File: src/rtl/tick_timer_scheduler.sv
// -----------------------------------------------------------------------------
// tick_timer_scheduler
//
// Multi-channel software-timer scheduler. A single shared decrement unit walks
// the channels one per clock after every divider tick. Each channel counts
// down in ticks and raises a one-cycle expiry pulse when it reaches the end of
// its period. It then either reloads (periodic) or stops (one-shot). When no
// channel is running, the divider is frozen through o_div_stop.
//
// Ports:
//   i_clk          clock
//   i_rst          synchronous, active-high reset
//   i_tick         one-cycle pulse from the divider output
//   o_div_stop     divider stop request; 1 when no channel is active
//   i_cmd_valid    command request
//   o_cmd_ready    command accepted on valid & ready (high only while idle)
//   i_cmd_op       00 start periodic, 01 start one-shot, 10 stop, 11 restart
//   i_cmd_ch       target channel
//   i_cmd_period   period in ticks (start ops only)
//   o_expire       one-cycle expiry pulse per channel
//   o_active       per-channel running flags
//   o_err          one-cycle pulse on a rejected command
//   o_overrun      one-cycle pulse when a tick is dropped
// -----------------------------------------------------------------------------
module tick_timer_scheduler #(
    parameter  int p_channels = 4,
    parameter  int p_width    = 16,
    localparam int lp_chw     = (p_channels > 1) ? $clog2(p_channels) : 1
) (
    input  logic                  i_clk,
    input  logic                  i_rst,
    input  logic                  i_tick,
    output logic                  o_div_stop,
    input  logic                  i_cmd_valid,
    output logic                  o_cmd_ready,
    input  logic [1:0]            i_cmd_op,
    input  logic [lp_chw-1:0]     i_cmd_ch,
    input  logic [p_width-1:0]    i_cmd_period,
    output logic [p_channels-1:0] o_expire,
    output logic [p_channels-1:0] o_active,
    output logic                  o_err,
    output logic                  o_overrun
);

    typedef enum logic [0:0] {
        ST_IDLE = 1'b0,
        ST_SCAN = 1'b1
    } state_t;

    localparam logic [lp_chw-1:0] lp_last_slot = lp_chw'(p_channels - 1);
    // One bit wider than the channel index so that a power-of-two channel
    // count is still representable for the range check.
    localparam logic [lp_chw:0]   lp_num_ch    = (lp_chw + 1)'(p_channels);
    localparam logic [p_width-1:0] lp_one      = p_width'(1);

    // Scheduler control
    state_t              state_q, state_n;
    logic [lp_chw-1:0]   slot_q,  slot_n;
    logic                pend_q,  pend_n;

    // Per-channel timer state
    logic [p_width-1:0]    period_q [p_channels];
    logic [p_width-1:0]    period_n [p_channels];
    logic [p_width-1:0]    count_q  [p_channels];
    logic [p_width-1:0]    count_n  [p_channels];
    logic [p_channels-1:0] mode_q,   mode_n;
    logic [p_channels-1:0] active_q, active_n;
    logic [p_channels-1:0] fresh_q,  fresh_n;

    // Registered outputs
    logic [p_channels-1:0] expire_q, expire_n;
    logic                  err_q,    err_n;
    logic                  ovr_q,    ovr_n;
    logic                  dstop_q,  dstop_n;

    logic                  cmd_fire;
    logic                  ch_ok;
    logic [p_width-1:0]    sel_period;

    assign o_cmd_ready = (state_q == ST_IDLE);
    assign cmd_fire    = i_cmd_valid && (state_q == ST_IDLE);
    assign ch_ok       = ({1'b0, i_cmd_ch} < lp_num_ch);

    assign o_expire    = expire_q;
    assign o_active    = active_q;
    assign o_err       = err_q;
    assign o_overrun   = ovr_q;
    assign o_div_stop  = dstop_q;

    // ---- next-state: scan sequencing, slot execution, command decode ----
    always_comb begin
        state_n    = state_q;
        slot_n     = slot_q;
        pend_n     = pend_q;
        period_n   = period_q;
        count_n    = count_q;
        mode_n     = mode_q;
        active_n   = active_q;
        fresh_n    = fresh_q;
        expire_n   = '0;
        err_n      = 1'b0;
        ovr_n      = 1'b0;
        sel_period = '0;

        for (int i = 0; i < p_channels; i++) begin
            if (i_cmd_ch == lp_chw'(i)) begin
                sel_period = period_q[i];
            end
        end

        case (state_q)
            ST_IDLE: begin
                if (i_tick) begin
                    state_n = ST_SCAN;
                    slot_n  = '0;
                end
            end

            ST_SCAN: begin
                // Service the channel owned by the current slot. Fresh
                // channels were (re)started on the tick that launched this
                // scan, so that tick must not count against them.
                for (int i = 0; i < p_channels; i++) begin
                    if (slot_q == lp_chw'(i) && active_q[i] && !fresh_q[i]) begin
                        if (count_q[i] == lp_one) begin
                            expire_n[i] = 1'b1;
                            if (mode_q[i]) begin
                                active_n[i] = 1'b0;
                                count_n[i]  = '0;
                            end else begin
                                count_n[i]  = period_q[i];
                            end
                        end else if (count_q[i] != '0) begin
                            count_n[i] = count_q[i] - lp_one;
                        end
                    end
                end

                if (slot_q == lp_last_slot) begin
                    fresh_n = '0;
                    slot_n  = '0;
                    if (pend_q) begin
                        // Pending tick consumes this restart; a tick landing
                        // in the same cycle finds the pending slot still full.
                        pend_n = 1'b0;
                        ovr_n  = i_tick;
                    end else if (!i_tick) begin
                        state_n = ST_IDLE;
                    end
                    // A tick on the last slot with nothing pending restarts
                    // immediately, which keeps the tick-to-slot-0 latency at 1.
                end else begin
                    slot_n = slot_q + lp_chw'(1);
                    if (i_tick) begin
                        if (pend_q) begin
                            ovr_n = 1'b1;
                        end else begin
                            pend_n = 1'b1;
                        end
                    end
                end
            end

            default: begin
                state_n = ST_IDLE;
            end
        endcase

        if (cmd_fire) begin
            case (i_cmd_op)
                2'b00, 2'b01: begin
                    if (!ch_ok || i_cmd_period == '0) begin
                        err_n = 1'b1;
                    end else begin
                        for (int i = 0; i < p_channels; i++) begin
                            if (i_cmd_ch == lp_chw'(i)) begin
                                period_n[i] = i_cmd_period;
                                count_n[i]  = i_cmd_period;
                                mode_n[i]   = i_cmd_op[0];
                                active_n[i] = 1'b1;
                                fresh_n[i]  = i_tick;
                            end
                        end
                    end
                end

                2'b10: begin
                    if (!ch_ok) begin
                        err_n = 1'b1;
                    end else begin
                        for (int i = 0; i < p_channels; i++) begin
                            if (i_cmd_ch == lp_chw'(i)) begin
                                active_n[i] = 1'b0;
                            end
                        end
                    end
                end

                default: begin
                    if (!ch_ok || sel_period == '0) begin
                        err_n = 1'b1;
                    end else begin
                        for (int i = 0; i < p_channels; i++) begin
                            if (i_cmd_ch == lp_chw'(i)) begin
                                count_n[i]  = period_q[i];
                                active_n[i] = 1'b1;
                                fresh_n[i]  = i_tick;
                            end
                        end
                    end
                end
            endcase
        end

        dstop_n = ~|active_n;
    end

    // ---- state register ----
    always_ff @(posedge i_clk) begin
        if (i_rst) begin
            state_q  <= ST_IDLE;
            slot_q   <= '0;
            pend_q   <= 1'b0;
            mode_q   <= '0;
            active_q <= '0;
            fresh_q  <= '0;
            expire_q <= '0;
            err_q    <= 1'b0;
            ovr_q    <= 1'b0;
            dstop_q  <= 1'b1;
            for (int i = 0; i < p_channels; i++) begin
                period_q[i] <= '0;
                count_q[i]  <= '0;
            end
        end else begin
            state_q  <= state_n;
            slot_q   <= slot_n;
            pend_q   <= pend_n;
            mode_q   <= mode_n;
            active_q <= active_n;
            fresh_q  <= fresh_n;
            expire_q <= expire_n;
            err_q    <= err_n;
            ovr_q    <= ovr_n;
            dstop_q  <= dstop_n;
            for (int i = 0; i < p_channels; i++) begin
                period_q[i] <= period_n[i];
                count_q[i]  <= count_n[i];
            end
        end
    end

endmodule

File: config.mk
export PLATFORM = ihp-sg13g2
export DESIGN_NAME = tick_timer_scheduler
export DESIGN_NICKNAME = d
export VERILOG_FILES = /design/src/rtl/tick_timer_scheduler.sv
export SDC_FILE = /design/constraint.sdc
export NUM_CORES = 1
export LEC_CHECK = 0
export BUFFER_PORTS_ARGS = -buffer_cell sg13g2_buf_2
export CORE_UTILIZATION = 45
export CTS_CLUSTER_SIZE = 4
export DETAILED_ROUTE_END_ITERATION = 10
export PLACE_DENSITY = 0.61
export SYNTH_ARGS = -nofsm -noshare
export SYNTH_HDL_FRONTEND = slang
export SYNTH_SLANG_ARGS = --single-unit
File: constraint.sdc
create_clock -name i_clk -period 4.1 [get_ports i_clk]
set_input_delay 1.025 -clock i_clk [delete_from_list [all_inputs] [get_ports i_clk]]
set_output_delay 1.025 -clock i_clk [all_outputs]
set_load 0.01 [all_outputs]
### Word-level counts from Yosys, hierarchy flattened

Cells that the tools add are included.

* register bits after elaboration: 151
* bits in latches: 0
* RAM bits: 0
* ROM bits: 0
* bits of input ports: 24
* output and inout port bits: 12
* logic and storage cells: 174
* memories kept: 0

* $add $sub $neg: 5
* $mul: 0
* divide/modulo/power cells: 0
* $lt $le $gt $ge: 0
* equality and inequality tests: 13
* shift-type cells: 0
* muxes and demuxes: 88
* bitwise operators: 7
* reduce and logical (&&, ||, !) cells: 37

Operator list (count)
* 16-bit 2-to-1 mux: 28
* 64-bit 2-to-1 mux: 4
* 64-bit one-hot mux with 2 select lines: 1
* 16-bit by 1-bit == test with 1-bit output, second input constant: 4
* 16-bit nonzero test: 4
* 16-bit by 1-bit subtractor with 16-bit output, second input constant: 4
* 1-bit 2-to-1 mux: 39
* 4-bit 2-to-1 mux: 9
* 16-bit zero test: 2
* 4-bit one-hot mux with 2 select lines: 2
* 4-bit AND reduction: 4
* 3-bit OR reduction: 4
* 2-bit == test, second input constant: 5
* 1-bit logical AND: 9
* 1-bit NOT: 7
* 2-bit by 1-bit == test with 1-bit output, second input constant: 3
* 2-bit zero test: 3
* 2-bit OR reduction: 3
* 1-bit zero test: 5
* 2-bit 2-to-1 mux: 2
* 1-bit one-hot mux with 2 select lines: 2
* 2-bit one-hot mux with 2 select lines: 1
* 4-bit OR reduction: 1
* 2-bit by 1-bit adder with 2-bit output, second input constant: 1
* other kinds (3): 3

### Logic depth before layout (Yosys ltp)

Gate-level depths: netlist of run 1.

* word-level depth: 11
* mapped depth: 10

### Worst setup path before layout of run 1

Ideal clock, no wire load.

* kind: input to register
* start point: input port i_cmd_period[11]
* end point: register count_q[11] (netlist bit)
* arrival: 2050 ps
* required time: 3972 ps
* slack: 1922 ps
* stages on the path: 9
* buffers on the path: 3
* cells stage by stage: buf_4 nor4_1 and4_1 buf_4 nor2_1 a221oi_1 buf_2 inv_4 o21ai_1

* cells in the longest elaborated chain, start to end: 4
* elaborated cells on any way between the ends: 5

Ends and longest elaborated chain
* from (decl): RTL line 38 `input logic [p_width-1:0] i_cmd_period,`
* 16-bit zero test or 16-bit 2-to-1 mux (tied branches): RTL line 172, 176
* 64-bit 2-to-1 mux (*): RTL line 172 `if (!ch_ok || i_cmd_period == '0) begin`
* 64-bit one-hot mux with 2 select lines (*): RTL line 170 `case (i_cmd_op)`
* 64-bit 2-to-1 mux (*): RTL line 169 `if (cmd_fire) begin`
* to (signal, indexed assignment): RTL line 248 `count_q[i] <= count_n[i];`
* to (decl): RTL line 64 `logic [p_width-1:0] count_q [p_channels];`

Mark *: on every way between the ends. The rest lies on a longest branch, timed or not.
A chain may end at the register's enable or synchronous reset.

### Final worst setup path of run 1

* start point: input port i_cmd_period[8]
* end point: register count_q[8] (netlist bit)

Same word-level chain as after synthesis.

==> results.md, run 1 <==
* Max-fanout violation count at 1
* Synthesis-stage register bit count at roughly 150
* Initial core utilization at between 40% and 50%
* Vias at 8,623
* Fraction of the mapped netlist area in compound gates at 16.9%
* Pwr/cell area at ~210 nW/µm²
* # IOs at 36
* Maximum clock rate at ~390 MHz
* Initial antenna violation count at 0
* Netlist cell types at 43
* Worst Reg-to-Reg Cells at 9
* Die ar. at around 52,000 µm²
* Placer Congestion at between 0.5 and 0.6
* Max clock buf depth at 3
* Avg WL per Cell at around 30 µm
* R2r endpoint: count_q[23]
* Ant. Diodes at 0
* Largest family of logic cells by synthesized area: simple AND/OR/NAND/NOR gates
* Worst Path Arrival at about 2.8 ns
* Final core utilization at between 50% and 60%
* Total congestion overflow at 0
* Clk slew on worst S/H paths at roughly 0.03 ns
* N_taps at 0
* Postcts setup bufs at 0
* Largest net degree at the start of global routing at 17
* Post-synthesis mux area share at between 2 and 2.5%
* CP required at 4.33 ns
* Min Tclk post-route at between 2 and 3 ns
* Worst setup EP type: register
* Flop-to-flop setup slack at between 2 and 2.5 ns
* Post-synth top area share at about 44%
* Leakage at 1.16 µW
* Clock latency on the worst-skew pair at between 0.3 and 0.4 ns
* Num CTS Buffers at 49
* First-pass GRT wire length at 60,000 µm
* Residual DRC at 0
* Max cap viols at 0
* Peak supply drop at about 0.0057 V
* Worst setup path end: count_q[8]
* TritonCTS clock tree: built
* # rows at 50
* Nets@finish at between 1,000 and 1,500
* Power Total at roughly 4000 µW
* XOR/XNOR share of the synthesized area at less than 1%
* Port Buffers at 35
* Commonest cells in the netlist: 200 x nand2_1, 151 x dfrbpq_1, 135 x a21oi_1
* Hold Path Class: reg2reg
* Drt pass-1 iters at 4
* Final cycle utilization of the critical path at between 60% and 70%
* Final hold viol count at 0
* Kind of critical path: in2reg
* Core Area at about 37,000 µm²
* H-tree levels at 5
* First-iteration detailed-routing DRC count at a little under 500
* Chip height at approximately 230 µm
* Total negative slack at 0 ns
* Top FF cell, synth: dfrbpq_1
* Clock root buffer: buf_8
* Post-CTS Hold Buffers at 0
* Aggregate routed wire length at slightly below 40,000 µm
* Final setup violation count at 0
* # fillers at around 2,200
* R2r startpoint: period_q[43]
* Antenna Nets Post-Route at 0
* Share of cells above drive strength 1 at under 10%
* Dpl hpwl at 29,500 µm
* Post-DR vias/cell at ~6.5
* RSZ-0062 raised after global routing: false
* Syn Inst Count at 1,125
* Clock sinks at 151
* # resized after CTS at 0
* Failing checks: max-fanout violations
* Syn_area_per_cell at between 15 and 20 µm²
* Worst slew margin at a little over two thirds
* Critical path startpoint category: input port
* Post-synthesis sequential area ratio at 43.8%
* Area contributors post-synth: dfrbpq_1 44%, nand2_1 8.6%, a21oi_1 7.2%
* Die width at ~230 µm
* Crit path max fanout at 7
* Status: finished, violations left
* Clk_skew at a little over 0.009 ns
* CP startpoint: i_cmd_period[8]
* Synthesized area at about 17,000 µm²
* Worst slew pin tran at between 0.7 and 0.8 ns
* Yosys Warn Count at 1
* Simple-gate share of the synthesized area at between 20% and 30%
* GRT Total Usage at 10.1%
* Synth area leader: dfrbpq_1
* Cell with the most instances after synthesis: nand2_1
* Synth-to-layout area growth at 13.8%
* Vias in the first global route at between 8,000 and 9,000
* Slew Limit Fails at 0
-- area by class of cell --
cell class	count	area (µm²)	share of cell area, %
multi-input combinational	830	8130	42.3
sequential	151	7400	38.5
clock buffer	49	1500	7.82
tie	151	1100	5.70
timing repair buffer	111	869	4.52
inverter	31	178	0.925
clock inverter	9	49.0	0.255
-- metrics by stage --
stage	cell area [µm²]	instances	hold slack, ns	worst slack (ns)
after detailed placement	17700	1274	0.282	1.21
final	19200	1332	0.284	1.54
after floorplan	18000	1275	0.264	1.92
after CTS	19200	1332	0.290	1.60
after global placement	17700	1274	0.281	1.27
after global routing	19200	1332	0.294	1.37
-- layout by cell type, fill, tap and decap left out, drive strengths merged, types with 14 or more instances in the layout --
cell	count
or4	18
and2	20
nor2	53
inv	40
nand3	38
a22oi	55
and4	16
buf	160
or3	17
or2	14
nand2	202
tiehi	151
o21ai	72
a21oi	137
nor4	52
dfrbpq	151
a21o	18
nand4	23
nor3	33
mux2	16
-- metal layers --
metal / wire length (µm) / track usage, % / part of all wire [%] / vias up
Metal1: - / - / - / 4387
Metal2: 19500 / 23.5 / 50 / 4029
Metal3: 18600 / 17.2 / 47 / 203
Metal4: 994 / 0.0501 / 2.5 / 4
Metal5: 33 / 0 / 0.084 / -
-- logic make-up after synthesis --
group	Yosys count
and+or+nand+nor	519
AOI/OAI and AO/OA	290
DFF	151
buffers and inverters	143
muxes	18
xor gates and xnor gates	3
other	1
-- worst max-delay path, stage by stage --
cell and delay (ns):
buf_2 0.12, nor4_1 0.26, and4_1 0.29, nor2_1 0.18, a221oi_1 0.65, inv_4 0.14
o21ai_1 0.13
-- flip-flops by register name, indices dropped and copies added (netlist names) --
name        flops
pend_q          1
o_div_stop      1
state_q         1
mode_q          4
o_expire        4
o_active        4
o_err           1
period_q       64
fresh_q         4
count_q        64
slot_q          2
o_overrun       1
-- power breakdown --
group          switching, µW  internal, µW  total (µW)
Sequential              19.1          2030        2050
Clock                    534          1160        1700
Combinational            175          75.6         251
Total                    727          3270        4000
-- worst min-delay path by stage --
| stage | from | end | slack, ns | depth (start not counted) |
|---|---|---|---|---|
| 2_1_floorplan | count_q[48] | o_expire[0] | 0.26 | 2 |
| 3_3_place_gp | fresh_q[2] | fresh_q[2] | 0.28 | 2 |
| 3_5_place_dp | fresh_q[2] | fresh_q[2] | 0.28 | 2 |
| 4_1_cts | fresh_q[2] | fresh_q[2] | 0.29 | 2 |
| 5_1_grt | fresh_q[2] | fresh_q[2] | 0.29 | 2 |
| 6_report | fresh_q[2] | fresh_q[2] | 0.28 | 2 |
(Power assumes the default switching activity.)
==> run 2, diff against run 1 <==
Settings changed: ABC_AREA set to 1.
Clock period 4.1 ns to 2.6 ns, I/O delays scaled along.
==> run 2 against run 1 <==
- clock-buffer cell count stayed put
- via count up 0.77%
- the flow still finishes with violations (max-fanout violations)
- flip-flop and latch count unchanged
- global-route usage decreased by 0.73 points
- largest power group unchanged
- non-clock buffer count decreased by 10
==> results.md, run 2 <==
* Clock sinks at 151 (unchanged)
* Ant. Diodes at 0 (unchanged)
* Worst Path Arrival at 2.16 ns (-0.64 ns)
* Cell Chain, Critical Path: buf_2, nor4_2, nand4_1, nand2_2, inv_4, nand2_2, buf_1, nand2_2, buf_1, nor2b_1, nor2_1, nor2_1
* Clock root buffer: buf_8
* Total congestion overflow at 0 (unchanged)
* Worst slew margin at 86.3% (+16 points)
* RSZ-0062 raised after global routing: false
* Clk pwr share at 42.8% (+0.3 points)
* Commonest cells in the netlist: 297 x nand2_1, 188 x nor2_1, 151 x dfrbpq_1
* Post-CTS Hold Buffers at 0 (unchanged)
* Residual DRC at 0 (unchanged)
* Failing checks: max-fanout violations
* Pwr/cell area at 313 nW/µm² (+51%)
* Fraction of the mapped netlist area in compound gates at 12.9% (-4.0 points)
* XOR/XNOR share of the synthesized area at 0.504% (+0.25 points)
* Avg WL per Cell at 23.8 µm (-19%)
* Most frequent cells in the layout: 297 x nand2_1, 188 x nor2_1, 151 x dfrbpq_1, 151 x tiehi, 128 x inv_1
* Clock latency on the worst-skew pair at 0.38 ns (about the same)
* Share of cells above drive strength 1 at 13.1% (+4.5 points)
* Dpl hpwl at 29,000 µm (-1.8%)
* Int Power at 5140 µW (+57%)
* # resized after CTS at 0 (unchanged)
* Final cycle utilization of the critical path at approximately three quarters
* Largest family of logic cells by synthesized area: simple AND/OR/NAND/NOR gates
* Flop-to-flop setup slack at 0.78 ns (-1.23 ns)
* Post-synthesis sequential area ratio at 42.8% (-0.97 points)
* Leakage at 1.18 µW (+1.1%)
* Nets@finish at 1,575 (+17%)
* Max-fanout violation count at 1 (unchanged)
* Syn Inst Count at 1,304 (+16%)
* Top sig layer: Metal5
* Most common cell after layout, fill and taps aside: nand2_1
* Kind of critical path: in2reg
* Routed length on Metal2 at 19,600 µm (+0.61%)
* WHS Endpoint: o_overrun
* Slew Limit Fails at 0 (unchanged)
* Clk slew on worst S/H paths at 0.03 ns (about the same)
* Core Area at 37,700 µm² (+3.0%)
* Max cap viols at 0 (unchanged)
* Largest net degree at the start of global routing at 17 (unchanged)
* CP required at 2.85 ns (-1.48 ns)
* Crit path max fanout at 8 (+1)
* Drt pass-1 iters at 4 (unchanged)
* Final setup violation count at 0 (unchanged)
* Clk_skew at 0.00607 ns (-0.00300 ns)
* Chip height at 231 µm (+0.95%)
* Worst slew pin tran at 0.344 ns (-0.405 ns)
* # IOs at 36 (unchanged)
* Critical Path Slowest Stage Cell: nand4_1
* Routed length on Metal3 at 16,400 µm (-11%)
* R2r endpoint: count_q[28]
* Largest registers: count_q x64, period_q x64
* Aggregate routed wire length at 37,100 µm (-5.1%)
* Worst Reg-to-Reg Cells at 11 (+2)
* Yosys Warn Count at 1 (unchanged)
* Vias at 8,689 (+0.77%)
* Post-synth top area share at 42.8% (-0.97 points)
* Final hold viol count at 0 (unchanged)
* Sw frac at 17.9% (-0.28 points)
* Total negative slack at 0 ns (unchanged)
* Top FF cell, synth: dfrbpq_1
* Min Tclk post-route at ~1.9 ns
* Post-synthesis mux area share at 0.105% (-2.1 points)
* Critical Path Max Stage Delay at 0.26 ns (-0.39 ns)
* Post-DR vias/cell at 5.58 (-14%)
* Crit path top cell by count: nand2_2
* Flop pwr share at 51.5% (+0.2 points)
* First-iteration detailed-routing DRC count at 472 (-1.9%)
* Hold depth at 2 (unchanged)
* WL Metal4 at 1040 µm (+4.3%)
* Initial core utilization at 45.9% (-0.34 points)
* Synth area leader: dfrbpq_1
* H-tree levels at 5 (unchanged)
* # rows at 51 (+2.0%)
* Area contributors post-synth: dfrbpq_1 43%, nand2_1 12%, nor2_1 7.9%
* Simple-gate share of the synthesized area at 35.0% (+6.1 points)
* Psw at 1120 µW (+54%)
* Netlist cell types at 34 (-21%)
* TritonCTS clock tree: built
* Hold Path Class: reg2reg
* Die width at 231 µm (+0.95%)
* Worst setup EP type: register
* Postcts setup bufs at 0 (unchanged)
* Max clock buf depth at 3 (unchanged)
* GRT Total Usage at 9.32% (-0.73 points)
* Syn_area_per_cell at 13.2 µm² (-12%)
* Vias in the first global route at 8,723 (+1.1%)
* R2r startpoint: state_q
* N_taps at 0 (unchanged)
* Placer Congestion at 0.478 (-14%)
* Die ar. at 53,300 µm² (+1.9%)
* Synth-to-layout area growth at 15.8%
* Worst hold start: pend_q
* Synthesis-stage register bit count at 151 (unchanged)
* Port Buffers at 35 (unchanged)
* Cell with the most instances after synthesis: nand2_1
* Maximum clock rate at 523 MHz
* Combinational share of power at 5.6% (-0.7 points)
* Peak supply drop at 0.00479 V (-16%)
* Num CTS Buffers at 49 (unchanged)
* First-pass GRT wire length at 58,200 µm (-3.0%)
* Status: finished, violations left
* Initial antenna violation count at 0 (unchanged)
* Antenna Nets Post-Route at 0 (unchanged)
* Critical path startpoint category: input port
* Final core utilization at 53.1% (+0.55 points)
* Synthesized area at 17,300 µm² (+2.3%)
-- run 2: changes by cell type in the layout (fill, tap and decap cells not counted), sizes merged, moves of 19 or more --
cell	previous run	this run
a22oi	55	19
inv	40	141
nand2	202	328
nand3	38	57
nor2	53	221
nor2b	11	45
nor4	52	8
-- run 2: cell families (layout without fill, tap and decap cells) --
group | Yosys count | after routing
compound gates | 231 | 231
xor+xnor | 6 | 6
buf+inv | 187 | 291
flops | 151 | 151
mux | 1 | 1
other cells | 1 | 151
simple gates | 727 | 727
-- run 2: critical path, delay by kind of cell --
kind / cells / cell delay (ns)
simple gates: 8 / 0.96
buf+inv: 4 / 0.54
-- run 2: metal layers --
metal / vias to the layer above / global-route usage [%]
Metal3: 177 / 14.7
Metal1: 4639 / -
Metal4: 2 / 0
Metal5: - / 0
Metal2: 3871 / 23.6
-- run 2: worst max-delay path by stage --
stage / startpoint / end / slack [ns] / cells past startpoint
6_report: i_cmd_period[12] / count_q[29] / 0.69 / 12
5_1_grt: state_q / count_q[30] / 0.57 / 11
4_1_cts: i_cmd_period[12] / count_q[31] / 0.73 / 12
3_5_place_dp: i_cmd_period[12] / count_q[31] / 0.33 / 12
3_3_place_gp: i_cmd_period[12] / count_q[31] / 0.40 / 12
2_1_floorplan: i_cmd_period[12] / count_q[12] / 0.85 / 11
-- run 2: final cells by class --
| cell class | instances | area (µm²) |
|---|---|---|
| Fill cell | 2281 | 17700 |
| Clock buffer | 49 | 1500 |
| Inverter | 132 | 771 |
| Multi-Input combinational cell | 965 | 8380 |
| Timing Repair Buffer | 101 | 816 |
| Clock inverter | 9 | 49.0 |
| Sequential cell | 151 | 7400 |
| Tie cell | 151 | 1100 |
-- run 2: through the flow --
stage | setup WS (ns) | hold slack (ns) | std cells | area (µm²) | power (µW)
global placement | 0.401 | 0.287 | 1500 | 18500 | 3600
floorplan | 0.852 | 0.262 | 1454 | 18400 | 3500
global route | 0.570 | 0.320 | 1558 | 20000 | 6450
finish | 0.688 | 0.294 | 1558 | 20000 | 6270
CTS | 0.729 | 0.302 | 1558 | 20000 | 6280
detailed placement | 0.335 | 0.293 | 1500 | 18500 | 3600
-- run 2: power groups by stage --
stage	combinational, µW	clock (µW)	sequential (µW)
floorplan	250	0	3250
global placement	345	0	3260
detailed placement	347	0	3260
CTS	349	2710	3230
global route	398	2810	3230
finish	354	2680	3230
==> run 3, diff against run 2 <==
Settings changed: ABC_AREA 1 to 0, PLACE_DENSITY 0.61 to 0.64.
Clock period 2.6 ns to 1.7 ns, I/O delays scaled along.
==> run 3 against run 2 <==
- flip-flop and latch count is the same
- critical path depth down 2
- first-iteration DRC count rose by 23%
- sequential share of layout area is 1.2 points lower
- via count increased by 4.4%
- final cell count fell by 6.0%
- the flow still finishes with violations (max-fanout violations)
- clock skew is 0.012 ns higher
==> results.md, run 3 (same netlist as run 1, synthesis figures left out) <==
* Vias at 9,071 (+4.4%)
* Peak supply drop at 0.0572 V (+1100%)
* Aggregate routed wire length at 40,000 µm (+7.7%)
* Slew Limit Fails at 0 (unchanged)
* Largest net degree at the start of global routing at 17 (unchanged)
* Antenna Nets Post-Route at 0 (unchanged)
* Port Buffers at 35 (unchanged)
* Worst Reg-to-Reg Cells at 10 (-1)
* R2r startpoint: period_q[9]
* Share of cells above drive strength 1 at 12.8% (-0.33 points)
* Min Tclk post-route at ~1.7 ns
* Placer Congestion at 0.547 (+14%)
* Kind of critical path: reg2reg
* Synth-to-layout area growth at 22.5%
* # fillers at 2,053 (-10%)
* Ant. Diodes at 0 (unchanged)
* Placed insts at 1,400 (-6.7%)
* Avg WL per Cell at 27.3 µm (+15%)
* Critical path startpoint category: register
* Worst setup EP type: register
* Nets@finish at 1,482 (-5.9%)
* GRT Total Usage at 10.1% (+0.75 points)
* Num CTS Buffers at 49 (unchanged)
* Hold Path Class: in2reg
* Clock root buffer: buf_8
* Final cycle utilization of the critical path at a little over nine tenths
* Power Total at 9730 µW (+55%)
* Pwr/cell area at 470 nW/µm² (+50%)
* Worst setup path end: count_q[40]
* R2r endpoint: count_q[40]
* Max clock buf depth at 3 (unchanged)
* Worst slew margin at 84.2% (-2.1 points)
* Final non-filler cell total at 1,465 (-6.0%)
* Maximum clock rate at between 600 and 700 MHz
* Max cap viols at 0 (unchanged)
* Core Area at 36,600 µm² (-2.9%)
* Post-DR vias/cell at 6.19 (+11%)
* Die width at 229 µm (-0.94%)
* Most common cell after layout, fill and taps aside: nand2_1
* Worst slew pin tran at 0.396 ns (+0.0519 ns)
* N_taps at 0 (unchanged)
* Total congestion overflow at 0 (unchanged)
* Post-CTS Hold Buffers at 0 (unchanged)
* Failing checks: max-fanout violations
* Dpl hpwl at 30,500 µm (+5.1%)
* Max-fanout violation count at 1 (unchanged)
* Initial core utilization at 46.2% (+0.34 points)
* Flop-to-flop setup slack at 0.04 ns (-0.74 ns)
* Die ar. at 52,300 µm² (-1.9%)
* H-tree levels at 5 (unchanged)
* Most frequent cells in the layout: 198 x nand2_1, 153 x buf_1, 151 x tiehi, 148 x dfrbpq_1, 132 x a21oi_1
* Vias in the first global route at 9,190 (+5.4%)
* Leakage at 1.10 µW (-6.8%)
* # IOs at 36 (unchanged)
* Initial antenna violation count at 0 (unchanged)
* Residual DRC at 0 (unchanged)
* Chip height at 229 µm (-0.94%)
* Critical Path Slowest Stage Cell: nand4_1
* First-pass GRT wire length at 60,900 µm (+4.6%)
* RSZ-0062 raised after global routing: true
* Clock latency on the worst-skew pair at 0.38 ns (about the same)
* Clk slew on worst S/H paths at 0.03 ns (about the same)
* Largest registers: count_q x64, period_q x64
* Critical Path Max Stage Delay at 0.22 ns (-0.04 ns)
* Status: finished, violations left
* # rows at 50 (-2.0%)
* Final hold viol count at 0 (unchanged)
* Clock sinks at 151 (unchanged)
* Total negative slack at 0 ns (unchanged)
* Crit path max fanout at 5 (-3)
* Final setup violation count at 0 (unchanged)
* Worst Path Arrival at 1.91 ns (-0.25 ns)
* CP startpoint: period_q[9]
* Cell Chain, Critical Path: nor4_2, nand4_1, buf_2, mux4_1, buf_2, a221oi_1, buf_2, buf_1, o21ai_1, nand3_1
* First-iteration detailed-routing DRC count at 580 (+23%)
* CP required at 1.95 ns (-0.90 ns)
* TritonCTS clock tree: built
* Crit path top cell by count: buf_2
* Clk_skew at 0.0177 ns (+0.0116 ns)
* Drt pass-1 iters at 4 (unchanged)
## run 3: layout make-up
type / count / area [µm²] / area share [%]
Clock buffer: 49 / 1500 / 7.27
Clock inverter: 9 / 49.0 / 0.237
Inverter: 31 / 178 / 0.859
Multi-Input combinational cell: 830 / 8230 / 39.8
Sequential cell: 151 / 7400 / 35.8
Tie cell: 151 / 1100 / 5.30
Timing Repair Buffer: 244 / 2230 / 10.8
## run 3: worst max-delay path, delay by kind of cell, from the launching register on
kind                   cells  cell delay, ns
AND/OR/NAND/NOR            3            0.47
multiplexers               1            0.22
flip-flops                 1            0.19
AO/OA/AOI/OAI              2            0.20
buffers and inverters      4            0.48
## run 3: power breakdown
| part | internal [µW] | switching (µW) |
|---|---|---|
| Combinational | 255 | 450 |
| Clock | 2800 | 1280 |
| Sequential | 4900 | 43.2 |
## run 3: worst min path at each step
stage                start           to  slack, ns  depth (start not counted)
4_1_cts        i_cmd_op[0]    mode_q[0]       0.25                          3
3_5_place_dp    fresh_q[1]   fresh_q[1]       0.29                          2
5_1_grt        i_cmd_op[0]    mode_q[0]       0.25                          3
2_1_floorplan  count_q[48]  o_expire[0]       0.26                          2
3_3_place_gp    fresh_q[2]   fresh_q[2]       0.27                          2
6_report            i_tick      state_q       0.26                          3
## run 3: stage by stage
step / hold WS (ns) / utilization, % / area [µm²] / setup WS, ns
after floorplan: 0.264 / - / 18000 / 0.122
after global placement: 0.275 / 51.8 / 18900 / -0.0342
after detailed placement: 0.292 / 51.8 / 18900 / -0.0465
after CTS: 0.247 / 56.2 / 20600 / 0.00342
after global routing: 0.254 / 56.6 / 20700 / -0.0546
final: 0.259 / 56.6 / 20700 / 0.0368
## run 3: what timing repair did
| action | in CTS | in global routing |
|---|---|---|
| pin swaps | 1 | 17 |
| endpoints found under the setup margin | 30 | 60 |
| setup buffers | 4 | 3 |
| resized for setup | 4 | 19 |
| cloned | 0 | 0 |
| endpoints found under the hold margin | 0 | 0 |
## run 3: layer usage
layer   global-route usage [%]  vias to the layer above  wire length, µm
Metal1                       -                     4644                -
Metal2                    23.2                     4202            19400
Metal3                    17.4                      221            19000
Metal4                   0.225                        4             1610
Metal5                       0                        -               46
